**src/rtl/mul_share_ctrl.sv**
```systemverilog
// mul_share_ctrl
// Shares one combinational WIDTH-bit multiplier between two requesters.
// A winner is chosen in IDLE (round-robin when both ask). Its operands are
// registered onto mul_a/mul_b and held for SETTLE_CYCLES edges. The low WIDTH
// bits of the product are then captured into result, with a one-cycle done
// pulse to the winner. A one-cycle DONE turnaround follows before the next
// arbitration.
//
// Handshake: reqN is a level. The requester holds reqN and keeps aN/bN stable
// until it sees gntN (a one-cycle pulse meaning the operands were latched).
// After that the operands may change. reqN stays high until doneN (a one-cycle
// pulse meaning result is valid for N), and must fall in the following cycle
// unless another operation is wanted. A req still high during the turnaround
// cycle is only looked at again once the controller is back in IDLE.
//
// SETTLE_CYCLES must lie in 1..15; the settle counter is 4 bits wide.

module mul_share_ctrl #(
    parameter int WIDTH         = 64,
    parameter int SETTLE_CYCLES = 2
) (
    input  logic             clk,
    input  logic             rst_n,
    input  logic             req0,
    input  logic [WIDTH-1:0] a0,
    input  logic [WIDTH-1:0] b0,
    input  logic             req1,
    input  logic [WIDTH-1:0] a1,
    input  logic [WIDTH-1:0] b1,
    output logic             gnt0,
    output logic             gnt1,
    output logic             done0,
    output logic             done1,
    output logic [WIDTH-1:0] result,
    output logic             busy,
    output logic [WIDTH-1:0] mul_a,
    output logic [WIDTH-1:0] mul_b,
    input  logic [WIDTH-1:0] mul_product,
    output logic [1:0]       state_dbg
);

    typedef enum logic [1:0] {
        ST_IDLE = 2'd0,
        ST_WAIT = 2'd1,
        ST_DONE = 2'd2
    } state_t;

    localparam logic [3:0] SETTLE_INIT = 4'(SETTLE_CYCLES);

    state_t     state;
    state_t     state_nxt;

    // cnt counts the edges the operands have still to sit on the multiplier.
    logic [3:0] cnt;

    // rr_ptr names the requester that wins a tie; it points away from the
    // requester served most recently and returns to 0 on reset.
    logic       rr_ptr;

    // owner remembers which requester the in-flight operation belongs to.
    logic       owner;

    // Decoded actions for the current cycle.
    logic       take;     // start an operation at this edge
    logic       pick1;    // the operation being started belongs to requester 1
    logic       capture;  // sample the product at this edge

    assign state_dbg = state;

    // Arbitration: a lone requester wins; on a tie rr_ptr decides.
    always_comb begin
        pick1 = 1'b0;
        if (req1 && !req0) begin
            pick1 = 1'b1;
        end else if (req1 && req0) begin
            pick1 = rr_ptr;
        end
    end

    // Next-state and action decode.
    always_comb begin
        state_nxt = state;
        take      = 1'b0;
        capture   = 1'b0;
        case (state)
            ST_IDLE: begin
                if (req0 || req1) begin
                    take      = 1'b1;
                    state_nxt = ST_WAIT;
                end
            end
            ST_WAIT: begin
                if (cnt == 4'd1) begin
                    capture   = 1'b1;
                    state_nxt = ST_DONE;
                end
            end
            ST_DONE: begin
                state_nxt = ST_IDLE;
            end
            default: begin
                state_nxt = ST_IDLE;
            end
        endcase
    end

    // State register.
    always_ff @(posedge clk or negedge rst_n) begin
        if (!rst_n) begin
            state <= ST_IDLE;
        end else begin
            state <= state_nxt;
        end
    end

    // Settle counter: loaded on a grant, counts down while waiting.
    always_ff @(posedge clk or negedge rst_n) begin
        if (!rst_n) begin
            cnt <= 4'd0;
        end else if (take) begin
            cnt <= SETTLE_INIT;
        end else if (state == ST_WAIT) begin
            cnt <= cnt - 4'd1;
        end
    end

    // Operand registers feeding the multiplier; they hold between operations.
    always_ff @(posedge clk or negedge rst_n) begin
        if (!rst_n) begin
            mul_a <= '0;
            mul_b <= '0;
        end else if (take) begin
            mul_a <= pick1 ? a1 : a0;
            mul_b <= pick1 ? b1 : b0;
        end
    end

    // Owner of the in-flight operation.
    always_ff @(posedge clk or negedge rst_n) begin
        if (!rst_n) begin
            owner <= 1'b0;
        end else if (take) begin
            owner <= pick1;
        end
    end

    // Grant pulses: high only for the cycle after the operands are latched.
    always_ff @(posedge clk or negedge rst_n) begin
        if (!rst_n) begin
            gnt0 <= 1'b0;
            gnt1 <= 1'b0;
        end else begin
            gnt0 <= take && !pick1;
            gnt1 <= take && pick1;
        end
    end

    // Product capture and done pulses; result holds until the next capture.
    always_ff @(posedge clk or negedge rst_n) begin
        if (!rst_n) begin
            result <= '0;
            done0  <= 1'b0;
            done1  <= 1'b0;
        end else begin
            done0 <= capture && !owner;
            done1 <= capture && owner;
            if (capture) begin
                result <= mul_product;
            end
        end
    end

    // Round-robin pointer moves away from the requester just served.
    always_ff @(posedge clk or negedge rst_n) begin
        if (!rst_n) begin
            rr_ptr <= 1'b0;
        end else if (capture) begin
            rr_ptr <= ~owner;
        end
    end

    // busy covers grant through the capture edge; it drops on the turnaround edge.
    always_ff @(posedge clk or negedge rst_n) begin
        if (!rst_n) begin
            busy <= 1'b0;
        end else if (take) begin
            busy <= 1'b1;
        end else if (state == ST_DONE) begin
            busy <= 1'b0;
        end
    end

endmodule

```
**config.mk**
```make
export PLATFORM = asap7
export DESIGN_NAME = mul_share_ctrl
export DESIGN_NICKNAME = d
export VERILOG_FILES = /design/src/rtl/mul_share_ctrl.sv
export SDC_FILE = /design/constraint.sdc
export NUM_CORES = 1
export LEC_CHECK = 0
export BUFFER_PORTS_ARGS = -buffer_cell BUFx2_ASAP7_75t_R
export CAP_MARGIN = 20
export CORE_MARGIN = 1.5
export CORE_UTILIZATION = 40
export CORNER = TC
export CTS_CLUSTER_SIZE = 14
export DETAILED_ROUTE_END_ITERATION = 6
export PLACE_DENSITY = 0.77
export SLEW_MARGIN = 10
export SYNTH_ARGS = -nofsm -noshare
export SYNTH_HDL_FRONTEND = slang
export SYNTH_SLANG_ARGS = --single-unit
```
**constraint.sdc**
```tcl
# times in ps, capacitances in fF
create_clock -name clk -period 520 [get_ports clk]
set_input_delay 52 -clock clk [delete_from_list [all_inputs] [get_ports clk]]
set_output_delay 52 -clock clk [all_outputs]
set_load 2 [all_outputs]
```
* Word-level counts from Yosys, hierarchy flattened *
Cells that the tools add are included.

word-level totals
  register bits after elaboration = 205
  bits of input ports = 324
  output and inout bits = 199
  logic and storage cells = 48

cells by class
  $add $sub $neg = 1
  equality and inequality tests = 5
  mux-type cells = 15
  bitwise logic cells = 1
  reductions and logical operators = 14

operator list
  kind                   number
  $mux W64               2
  $mux W1                8
  $mux W4                2
  $logic_and A1 B1 Y1    6
  $eq A4 B1 Y1 const B   1
  $mux W2                2
  $ne A2 B2 Y1 const B   2
  $pmux W2 S2            1
  $reduce_bool A2 Y1     2
  $sub A4 B1 Y4 const B  1
  $logic_not A1 Y1       3
  $eq A2 B1 Y1 const B   1
  $eq A2 B2 Y1 const B   1
  $logic_not A2 Y1       1
  $reduce_and A2 Y1      1
  $logic_or A1 B1 Y1     1
  $not A1 Y1             1

* Depth between registers and ports, before layout *
Gate-level depths: netlist of run 1.

  word-level depth = 5
  depth in mapped cells = 6
  depth with buffers taken out = 4

* Least setup slack after synthesis of run 1 *
No wires, ideal clock.

  kind = flip-flop to flip-flop
  start point = register state[1], in the netlist state_dbg[1]
  end point = register mul_a[0]
  setup time = 8.5 ps
  arrival = 241.1 ps
  required time = 511.5 ps
  slack = 270.4 ps
  stages on the path, launching flop included = 6
  buffers on the path = 2
  clock period less this slack = 249.6 ps
  cells stage by stage = DFFASRHQNx1 AND2x2 OA211x2 BUFx3 BUFx2 AO222x2

between the ends
  cells in the longest elaborated chain, start to end = 2

ends and longest elaborated chain
  element                   RTL line  text
  start: declaration        50        state_t state;
  start signal: assignment  112       state <= state_nxt;
  $logic_not A2 Y1          85        case (state)
  $mux W1                   85
  end signal: assignment    133       mul_a <= pick1 ? a1 : a0;
  end: declaration          36        output logic [WIDTH-1:0] mul_a,

Every way passes these cells.
A chain may end at the register's enable or synchronous reset.

* Worst setup path after layout of run 1 *
  start point = register state[1], in the netlist state_dbg[1]
  end point = register mul_b[5]

between the ends
  cells in the longest elaborated chain, start to end = 2

ends and longest elaborated chain
  element                 RTL line  text
  $logic_not A2 Y1        85
  $mux W1                 85
  end signal: assignment  134       mul_b <= pick1 ? b1 : b0;
  end: declaration        37        output logic [WIDTH-1:0] mul_b,

Every way passes these cells.

==> results of run 1 <==
critical path: cells and delay by family, from the launching register on:
kind	cells	cell delay, ps
AO/OA/AOI/OAI	2	138
buffers and inverters	2	90
AND/OR/NAND/NOR	1	36
flip-flops	1	74
state kept, by name, indices dropped and copies added (netlist names), 2 cells and up:
name and cells:
state_dbg 2, result 64, mul_a 64, mul_b 64
cnt 4
synthesized netlist by cell type:
cell type and number:
INVx2 2, OAI21x1 1, NOR2x1 3, TIEHIx1 1
XOR2x2 1, AOI21x1 2, OR3x1 1, NAND2x1 4
AND2x2 66, DFFASRHQNx1 205, OA21x2 1, AO21x2 30
OA211x2 1, BUFx6f 6, BUFx2 42, INVx1 202
BUFx3 8, AND3x1 2, AO222x2 128, OR5x2 1
NOR3x1 1, AND5x1 1, AO21x1 40
layout make-up:
cell class,count,area [um^2]
timing repair buffer,1178,86.3
clock inverter,1,0.0875
fill,1078,84.4
sequential,205,77.7
multi-input combinational,283,36.7
clock buffer,43,6.75
tap,130,3.79
inverter,204,8.95
tie,205,8.97
through the flow:
step | util [%] | setup slack (ps)
after floorplan | - | 270
after global placement | 56.0 | 180
after detailed placement | 56.0 | 178
after CTS | 65.6 | 151
after global routing | 73.1 | 133
final | 73.1 | 138
cell families after synthesis:
logic type	synth area share (%)
xor+xnor	0.125
simple gates	5.51
buf+inv	10.6
flops	60.7
other cells	0.0341
compound gates	23.1
metal layers:
layer,wire length [um],vias up,global-route usage [%]
M1,-,5100,-
M3,2890,2112,24.8
M7,4,-,0
M5,609,4,7.69
M6,5,2,0
M2,1430,7637,23.5
M4,989,511,6.46
final timing paths:
path                                                from                        to  slack [ps]  cells after the start
min in group asynchronous                          rst_n     result[4]$_DFFE_PN0P_          19                      4
worst min-delay path                                req1  state_dbg[0]$_DFFE_PN0P_          10                      3
worst max-delay path            state_dbg[1]$_DFFE_PN0P_      mul_b[5]$_DFFE_PN0P_         138                      5
worst max register to register  state_dbg[1]$_DFFE_PN0P_      mul_b[5]$_DFFE_PN0P_         138                      5
max in group asynchronous                          rst_n     mul_b[46]$_DFFE_PN0P_         383                      5
worst min register to register        rr_ptr$_DFFE_PN0P_        rr_ptr$_DFFE_PN0P_          64                      1
power groups by stage:
stage	Clock (uW)	Combinational [uW]	Sequential, uW
after floorplan	0	795	831
after global placement	0	1130	838
after detailed placement	0	1140	840
after CTS	411	1270	832
after global routing	433	1510	853
final	419	1470	847
==> out/metrics.cfg, run 1 <==
[status]
status = finished, final reports clean

[sta]
drv_slew = 0
fin_tns_setup_ps = 0
min_period_ps = 382
min_period_over_period_pct = 73.4
tightest_slew_ps = 280
skew_ps = 7.70
setup_viol = 0
slew_headroom_pct = 12.5
finalHoldViolations = 0
timing.hold.ws_ps = 10.0
grt_setup_unrepaired = no
max_freq_ghz = 2.62

[pwr]
p_seq_share_pct = 30.9
p_sw_share_pct = 35.0
peakVddDrop_mv = 3.53
clkPwrFrac_pct = 15.3
p_leak_uw = 0.163
p_per_area_nw_per_um2 = 11900
finalPower_uw = 2740
combPwrFrac_pct = 53.7
p_switching_uw = 958
power.internal_uw = 1780

[setup_path]
worstSetupStartpointType = flop
crit_path_top_delay_cell = OA211x2
slowest_delay_ps = 83
worstPathCellList = AND2x2 -> OA211x2 -> BUFx6f -> AO222x2 -> BUFx2
critPathCaptureType = flop
cp_max_fo = 55
arrival_ps = 469
crit_required_ps = 608
worstSetupPathType = reg -> reg

[layout]
diodes = 0
drive_gt1_share_pct = 68.5
finalNetCount = 2426
fin_area_um2 = 229
area_growth_pct = 79.0
final_cells = 2249
final_common_cell = BUFx2
final_cell_mix = BUFx2, DFFASRHQNx1, TIEHIx1

[place]
dp_cells = 1561
dpl.hpwl_mm = 3.21
port_buffers = 522
placedInstanceArea_um2 = 176
routabilityCongestion = 0.613

[yosys]
yosysSeqAreaShare_pct = 60.7
yosys-top-cells-area = DFFASRHQNx1, AO222x2, INVx1, AND2x2, AO21x1
yosys_warnings = 1
synth_top_area_share_pct = 60.7
synth_area_leader_cell = DFFASRHQNx1
synth_cells = 749
synth.avg_cell_area_um2 = 0.171
ys_types = 23
ys_ff_latch = 205
netlist_area_um2 = 128

[detailed_routing]
drt_pass1_iterations = 4
drt_wl_total_mm = 5.93
via_per_inst = 6.83
drc = 0
drt_iter0_drc = 444
vias = 15366
drtAntennaViolNets = 0
wire_per_inst_um = 2.64

[clocking]
cts_max_path_buffers = 3
cts-buffers-inserted = 25
clk_pin_slew_ps = 16
clock-sinks = 205
post-cts-setup-buffer-count = 0
h-tree-depth = 1
cts_root_buffer = BUFx4
clk_latency_ps = 97
cts-resized-gates = 0
cts_tree = built
cts_hold_buffers = 323

[grt]
grtUsageTotal_pct = 12.6
grt_pass1_wl_mm = 6.91
overflow = 0
grt_max_degree = 95
grt_pass1_vias = 12126

[die]
fp.dieW_um = 20.9
ios = 523
die_h_um = 20.9
core_area_um2 = 314
rows = 65
start_util_pct = 40.8
dieArea_um2 = 437

[min_path]
hold_class = in -> reg

[run]
max_cap_viol_count = 0

(Power assumes the default switching activity.)
==> run 2, diff against run 1 <==
==> constraint.sdc (replaced) <==
# times in ps, capacitances in fF
create_clock -name clk -period 400 [get_ports clk]
set_input_delay 40 -clock clk [delete_from_list [all_inputs] [get_ports clk]]
set_output_delay 40 -clock clk [all_outputs]
set_load 2 [all_outputs]
==> run 2 against run 1 <==
Critical path type unchanged. Clock power is 21% higher. The run now ends with negative hold slack unresolved. Die area stayed put. Combinational power grew 38%.
==> out/metrics.cfg, run 2 (synthesis results as in run 1) <==
[grt]
grt_max_degree = 95  ; unchanged
overflow = 0  ; unchanged
grtUsagem3_pct = 25.6  ; +0.77 points
grt_pass1_wl_mm = 7.01  ; +1.5%
top_usage_layer = M3
use_m2_pct = 23.3  ; -0.21 points
globalRoutem4Util_pct = 6.49  ; +0.027 points
grtUsageTotal_pct = 12.8  ; +0.16 points
grt_pass1_vias = 12236  ; +0.91%

[die]
fp.dieW_um = 20.9  ; unchanged
rows = 65  ; unchanged
core_area_um2 = 314  ; unchanged
die_h_um = 20.9  ; unchanged
start_util_pct = 40.8  ; unchanged
ios = 523  ; unchanged
dieArea_um2 = 437  ; unchanged

[detailed_routing]
wire_per_inst_um = 2.64  ; +0.25%
drt_wl_total_mm = 6.13  ; +3.4%
vias = 15598  ; +1.5%
drt_iter0_drc = 470  ; +5.9%
drt_pass1_iterations = 4  ; unchanged
drc = 0  ; unchanged
drtAntennaViolNets = 0  ; unchanged
via_per_inst = 6.73  ; -1.6%

[layout]
top_regs = mul_a x64, mul_b x64, result x64
area_growth_pct = 82.8
drive_gt1_share_pct = 69.5  ; +1.0 points
diodes = 0  ; unchanged
finalNetCount = 2498  ; +3.0%
final_cell_mix = BUFx2, DFFASRHQNx1, TIEHIx1
final_common_cell = BUFx2
fin_area_um2 = 234  ; +2.1%

[place]
dpl.hpwl_mm = 3.29  ; +2.4%
placedInstanceArea_um2 = 176  ; +0.27%
port_buffers = 522  ; unchanged
routabilityCongestion = 0.629  ; +2.6%

[clocking]
cts_tree = built
cts_root_buffer = BUFx4
h-tree-depth = 1  ; unchanged
clock-sinks = 205  ; unchanged
cts-buffers-inserted = 26  ; +4.0%
clk_pin_slew_ps = 17  ; about the same
cts_max_path_buffers = 3  ; unchanged
clk_latency_ps = 98  ; about the same

[min_path]
min_path_cells = 3  ; unchanged
worstHoldStart = b1[54]
hold_class = in -> reg
whs_endpoint = mul_b[54]$_DFFE_PN0P_

[sta]
min_period_ps = 337  ; -44.7 ps
fin_tns_setup_ps = 0  ; unchanged
max_freq_ghz = 2.97  ; +13%
min_period_over_period_pct = 84.2  ; +11 points
grt_setup_unrepaired = no
tightest_slew_ps = 246  ; -33.9 ps
drv_slew = 0  ; unchanged
skew_ps = 6.44  ; -1.26 ps
slew_headroom_pct = 23.1  ; +11 points
timing.hold.ws_ps = -14.8  ; -24.8 ps
finalHoldViolations = 46  ; +46
setup_viol = 0  ; unchanged

[setup_path]
crit_path_top_delay_cell = DFFASRHQNx1
r2r_start = cnt[1]$_DFFE_PN0P_
r2r-end = result[39]$_DFFE_PN0P_
slowest_delay_ps = 73  ; -11 ps
r2r_cells = 6  ; +1
cp_max_fo = 67  ; +22%
worstSetupStartpointType = flop
crit_required_ps = 493  ; -115 ps
worstSetupPathType = reg -> reg
r2r_slack_ps = 63  ; -75 ps
worstPathCellList = NAND2x1 -> OR5x2 -> BUFx3 -> AND2x2 -> AO21x2 -> BUFx2
arrival_ps = 429  ; -40 ps
critPathCaptureType = flop

[run]
max_cap_viol_count = 0  ; unchanged

[pwr]
p_leak_uw = 0.168  ; +3.2%
peakVddDrop_mv = 4.86  ; +38%
p_per_area_nw_per_um2 = 15500  ; +30%

[status]
violations = negative hold slack
status = complete, but fails checks

-- run 2: cell count changes in the layout (fill, tap and decap cells not counted) --
cell	delta
BUFx10	-1
BUFx3	+3
BUFx2	+70
BUFx8	-2
-- run 2: routing by layer --
| metal | part of all wire, % | routed length [um] |
|---|---|---|
| M2 | 24 | 1440 |
| M3 | 49 | 3020 |
| M4 | 17 | 1030 |
| M5 | 10 | 622 |
| M6 | 0.016 | 1 |
| M7 | 0.24 | 15 |
-- run 2: what timing repair did --
item,4_1_cts,5_1_grt
setup buffers,0,0
hold buffers,324,387
endpoints found under the hold margin,275,137
-- run 2: per-stage QoR --
step / std cells / total power (uW) / setup slack, ps / utilization, % / hold slack, ps
2_1_floorplan: 953 / 2110 / 150 / - / 18.8
3_3_place_gp: 1565 / 2570 / 100 / 56.1 / 64.7
3_5_place_dp: 1565 / 2580 / 97.9 / 56.1 / 64.8
4_1_cts: 1932 / 3300 / 74.2 / 65.6 / -33.7
5_1_grt: 2319 / 3720 / 57.4 / 74.6 / -18.6
6_report: 2319 / 3640 / 63.2 / 74.6 / -14.8
-- run 2: critical path, delay by kind of cell (launching register included) --
family | cells | cell delay [ps]
buffers and inverters | 2 | 88
AOI/OAI and AO/OA | 1 | 26
and+or+nand+nor | 3 | 124
DFF | 1 | 73
-- run 2: worst max-delay path by stage --
stage	startpoint	endpoint	slack, ps	depth (start not counted)
finish	cnt[1]$_DFFE_PN0P_	result[39]$_DFFE_PN0P_	63	6
global route	cnt[1]$_DFFE_PN0P_	result[39]$_DFFE_PN0P_	57	6
CTS	state_dbg[1]$_DFFE_PN0P_	mul_b[31]$_DFFE_PN0P_	74	5
detailed placement	cnt[1]$_DFFE_PN0P_	result[47]$_DFFE_PN0P_	98	5
global placement	state_dbg[1]$_DFFE_PN0P_	mul_b[32]$_DFFE_PN0P_	100	4
floorplan	state_dbg[1]$_DFFE_PN0P_	mul_a[0]$_DFFE_PN0P_	150	5
-- run 2: final cells by class --
| cell class | instances | area, um^2 |
|---|---|---|
| clock buffers | 42 | 6.11 |
| clock inverters | 1 | 0.0875 |
| fillers | 1085 | 79.5 |
| inverters | 204 | 8.95 |
| multi-input cells | 283 | 36.7 |
| flip-flops and latches | 205 | 77.7 |
| well taps | 130 | 3.79 |
| tie cells | 205 | 8.97 |
| repair buffers | 1249 | 91.8 |
-- run 2: power by group --
part	total, uW	switching (uW)	internal [uW]
sequential	1100	111	990
clock	507	225	282
combinational	2030	940	1090
==> run 3, diff against run 2 <==
==> constraint.sdc (replaced) <==
# times in ps, capacitances in fF
create_clock -name clk -period 330 [get_ports clk]
set_input_delay 33 -clock clk [delete_from_list [all_inputs] [get_ports clk]]
set_output_delay 33 -clock clk [all_outputs]
set_load 2 [all_outputs]
==> run 3 against run 2 <==
The run ends with negative hold slack, negative setup slack unresolved. Fmax is 4.5% lower. Global-route usage is 0.087 points lower. Clock power is 17% higher. Critical path type unchanged. Largest cell class unchanged.
==> out/metrics.cfg, run 3 (synthesis results as in run 1) <==
[status]
status = complete, but fails checks
violations = negative hold slack, negative setup slack

[die]
rows = 65  ; unchanged
core_area_um2 = 314  ; unchanged
start_util_pct = 40.8  ; unchanged
ios = 523  ; unchanged
dieArea_um2 = 437  ; unchanged
fp.dieW_um = 20.9  ; unchanged
die_h_um = 20.9  ; unchanged

[min_path]
whs_endpoint = mul_b[2]$_DFFE_PN0P_
worstHoldStart = b1[2]
hold_class = in -> reg
min_path_cells = 2  ; -1

[setup_path]
worstSetupStartpointType = flop
crit_path_top_delay_cell = AO222x2
r2r_slack_ps = -23  ; -86 ps
r2r_start = state_dbg[1]$_DFFE_PN0P_
slowest_delay_ps = 76  ; +4 ps
r2r_cells = 5  ; -1
crit_required_ps = 421  ; -72 ps
critPathTopFamily = compound AO/OA/AOI/OAI gates
cp_max_fo = 93  ; +39%
r2r-end = mul_b[21]$_DFFE_PN0P_
worstPathCellList = AND2x2 -> AND3x1 -> BUFx24 -> AO222x2 -> BUFx2
arrival_ps = 443  ; +14 ps
worstSetupPathType = reg -> reg
startpoint = state_dbg[1]$_DFFE_PN0P_
critPathCaptureType = flop
path_buf_inv = 2  ; unchanged

[detailed_routing]
drt_iter0_drc = 375  ; -20%
vias = 15643  ; +0.29%
drc = 0  ; unchanged
via_per_inst = 6.75  ; +0.42%
wire_per_inst_um = 2.64  ; -0.20%
drtAntennaViolNets = 0  ; unchanged
drt_pass1_iterations = 6  ; +2
drt_wl_total_mm = 6.11  ; -0.33%

[clocking]
clk_latency_ps = 98  ; about the same
h-tree-depth = 1  ; unchanged
cts_root_buffer = BUFx4
clock-sinks = 205  ; unchanged
clk_pin_slew_ps = 17  ; about the same
cts-buffers-inserted = 25  ; -3.8%
cts_tree = built
cts_max_path_buffers = 3  ; unchanged

[layout]
final_cells = 2316  ; -0.13%
seqCellArea_um2 = 77.7  ; unchanged
drive_gt1_share_pct = 69.5  ; about the same
final_util_pct = 74.8  ; +0.14 points
finalNetCount = 2498  ; unchanged
final_common_cell = BUFx2
top_regs = mul_a x64, mul_b x64, result x64
multi_input_area_um2 = 36.7  ; unchanged
fill_cells = 1052  ; -3.0%
final_cell_mix = BUFx2, DFFASRHQNx1, TIEHIx1
area_growth_pct = 83.2
diodes = 0  ; unchanged

[sta]
min_period_ps = 353  ; +15.8 ps
skew_ps = 7.90  ; +1.45 ps
setup_viol = 43  ; +43
drv_slew = 0  ; unchanged
finalHoldViolations = 60  ; +30%
min_period_over_period_pct = 107  ; +23 points
slew_headroom_pct = 24.0  ; +0.88 points
max_freq_ghz = 2.84  ; -4.5%
timing.hold.ws_ps = -36.1  ; -21.3 ps
timing.final.ws_setup_ps = -22.6  ; -85.8 ps
tightest_slew_ps = 243  ; -2.82 ps

[grt]
grtUsageTotal_pct = 12.7  ; -0.087 points
grt_max_degree = 94  ; -1.1%
grt_pass1_vias = 12270  ; +0.28%
overflow = 0  ; unchanged
grt_pass1_wl_mm = 6.96  ; -0.83%

[place]
dp_cells = 1567  ; +0.13%
dpl.hpwl_mm = 3.33  ; +1.2%
port_buffers = 522  ; unchanged
routabilityCongestion = 0.621  ; -1.2%

[run]
max_cap_viol_count = 0  ; unchanged

[pwr]
peakVddDrop_mv = 5.32  ; +9.5%
p_per_area_nw_per_um2 = 18700  ; +20%
p_leak_uw = 0.170  ; +1.1%

[run 3: cell count changes in the layout (fill, tap and decap cells not counted), sizes merged]
cell	previous run	this run
BUF	1291	1288
[run 3: worst max-delay path by stage]
stage          depth (start not counted)                     to  slack [ps]
2_1_floorplan                          5   mul_a[0]$_DFFE_PN0P_          80
3_3_place_gp                           4   mul_b[4]$_DFFE_PN0P_          58
3_5_place_dp                           4  mul_a[40]$_DFFE_PN0P_          53
4_1_cts                                5  mul_a[43]$_DFFE_PN0P_          32
5_1_grt                                5  mul_b[25]$_DFFE_PN0P_        -0.6
6_report                               5  mul_b[21]$_DFFE_PN0P_         -23
[run 3: layout make-up]
cell class | instances | share of cell area, %
multi-input combinational | 283 | 15.7
tie | 205 | 3.82
timing repair buffer | 1250 | 39.5
clock buffer | 38 | 2.42
inverter | 204 | 3.82
clock inverter | 1 | 0.0435
tap | 130 | 1.62
sequential | 205 | 33.1
[run 3: where the power goes]
group | internal (uW) | leakage [uW] | switching (uW)
sequential | 1200 | 0.0345 | 136
clock | 321 | 0.00761 | 271
combinational | 1320 | 0.128 | 1130
[run 3: stage by stage]
step	hold WS (ps)	power (uW)	cell area [um^2]	setup WS, ps	TNS [ps]
finish	-36.1	4380	235	-22.6	-554
detailed placement	50.4	3140	177	53.2	0
floorplan	11.8	2560	137	80.4	0
global placement	51.4	3120	177	58.1	0
global route	-41.2	4480	235	-0.597	-0.597
CTS	-39.4	3990	206	32.1	0
[run 3: timing repair]
| item | 4_1_cts | 5_1_grt |
|---|---|---|
| hold endpoints to repair | 260 | 131 |
| hold buffers | 322 | 387 |
| setup buffers | 0 | 1 |
| setup endpoints to repair | 0 | 4 |
[run 3: routing by layer]
metal	global-route usage, %	vias up	wire length [um]
M1	-	5239	-
M2	22.9	7814	1410
M3	25.4	2100	3070
M4	7.03	488	1080
M5	7.34	2	552
M6	0	0	0
M7	0	-	0
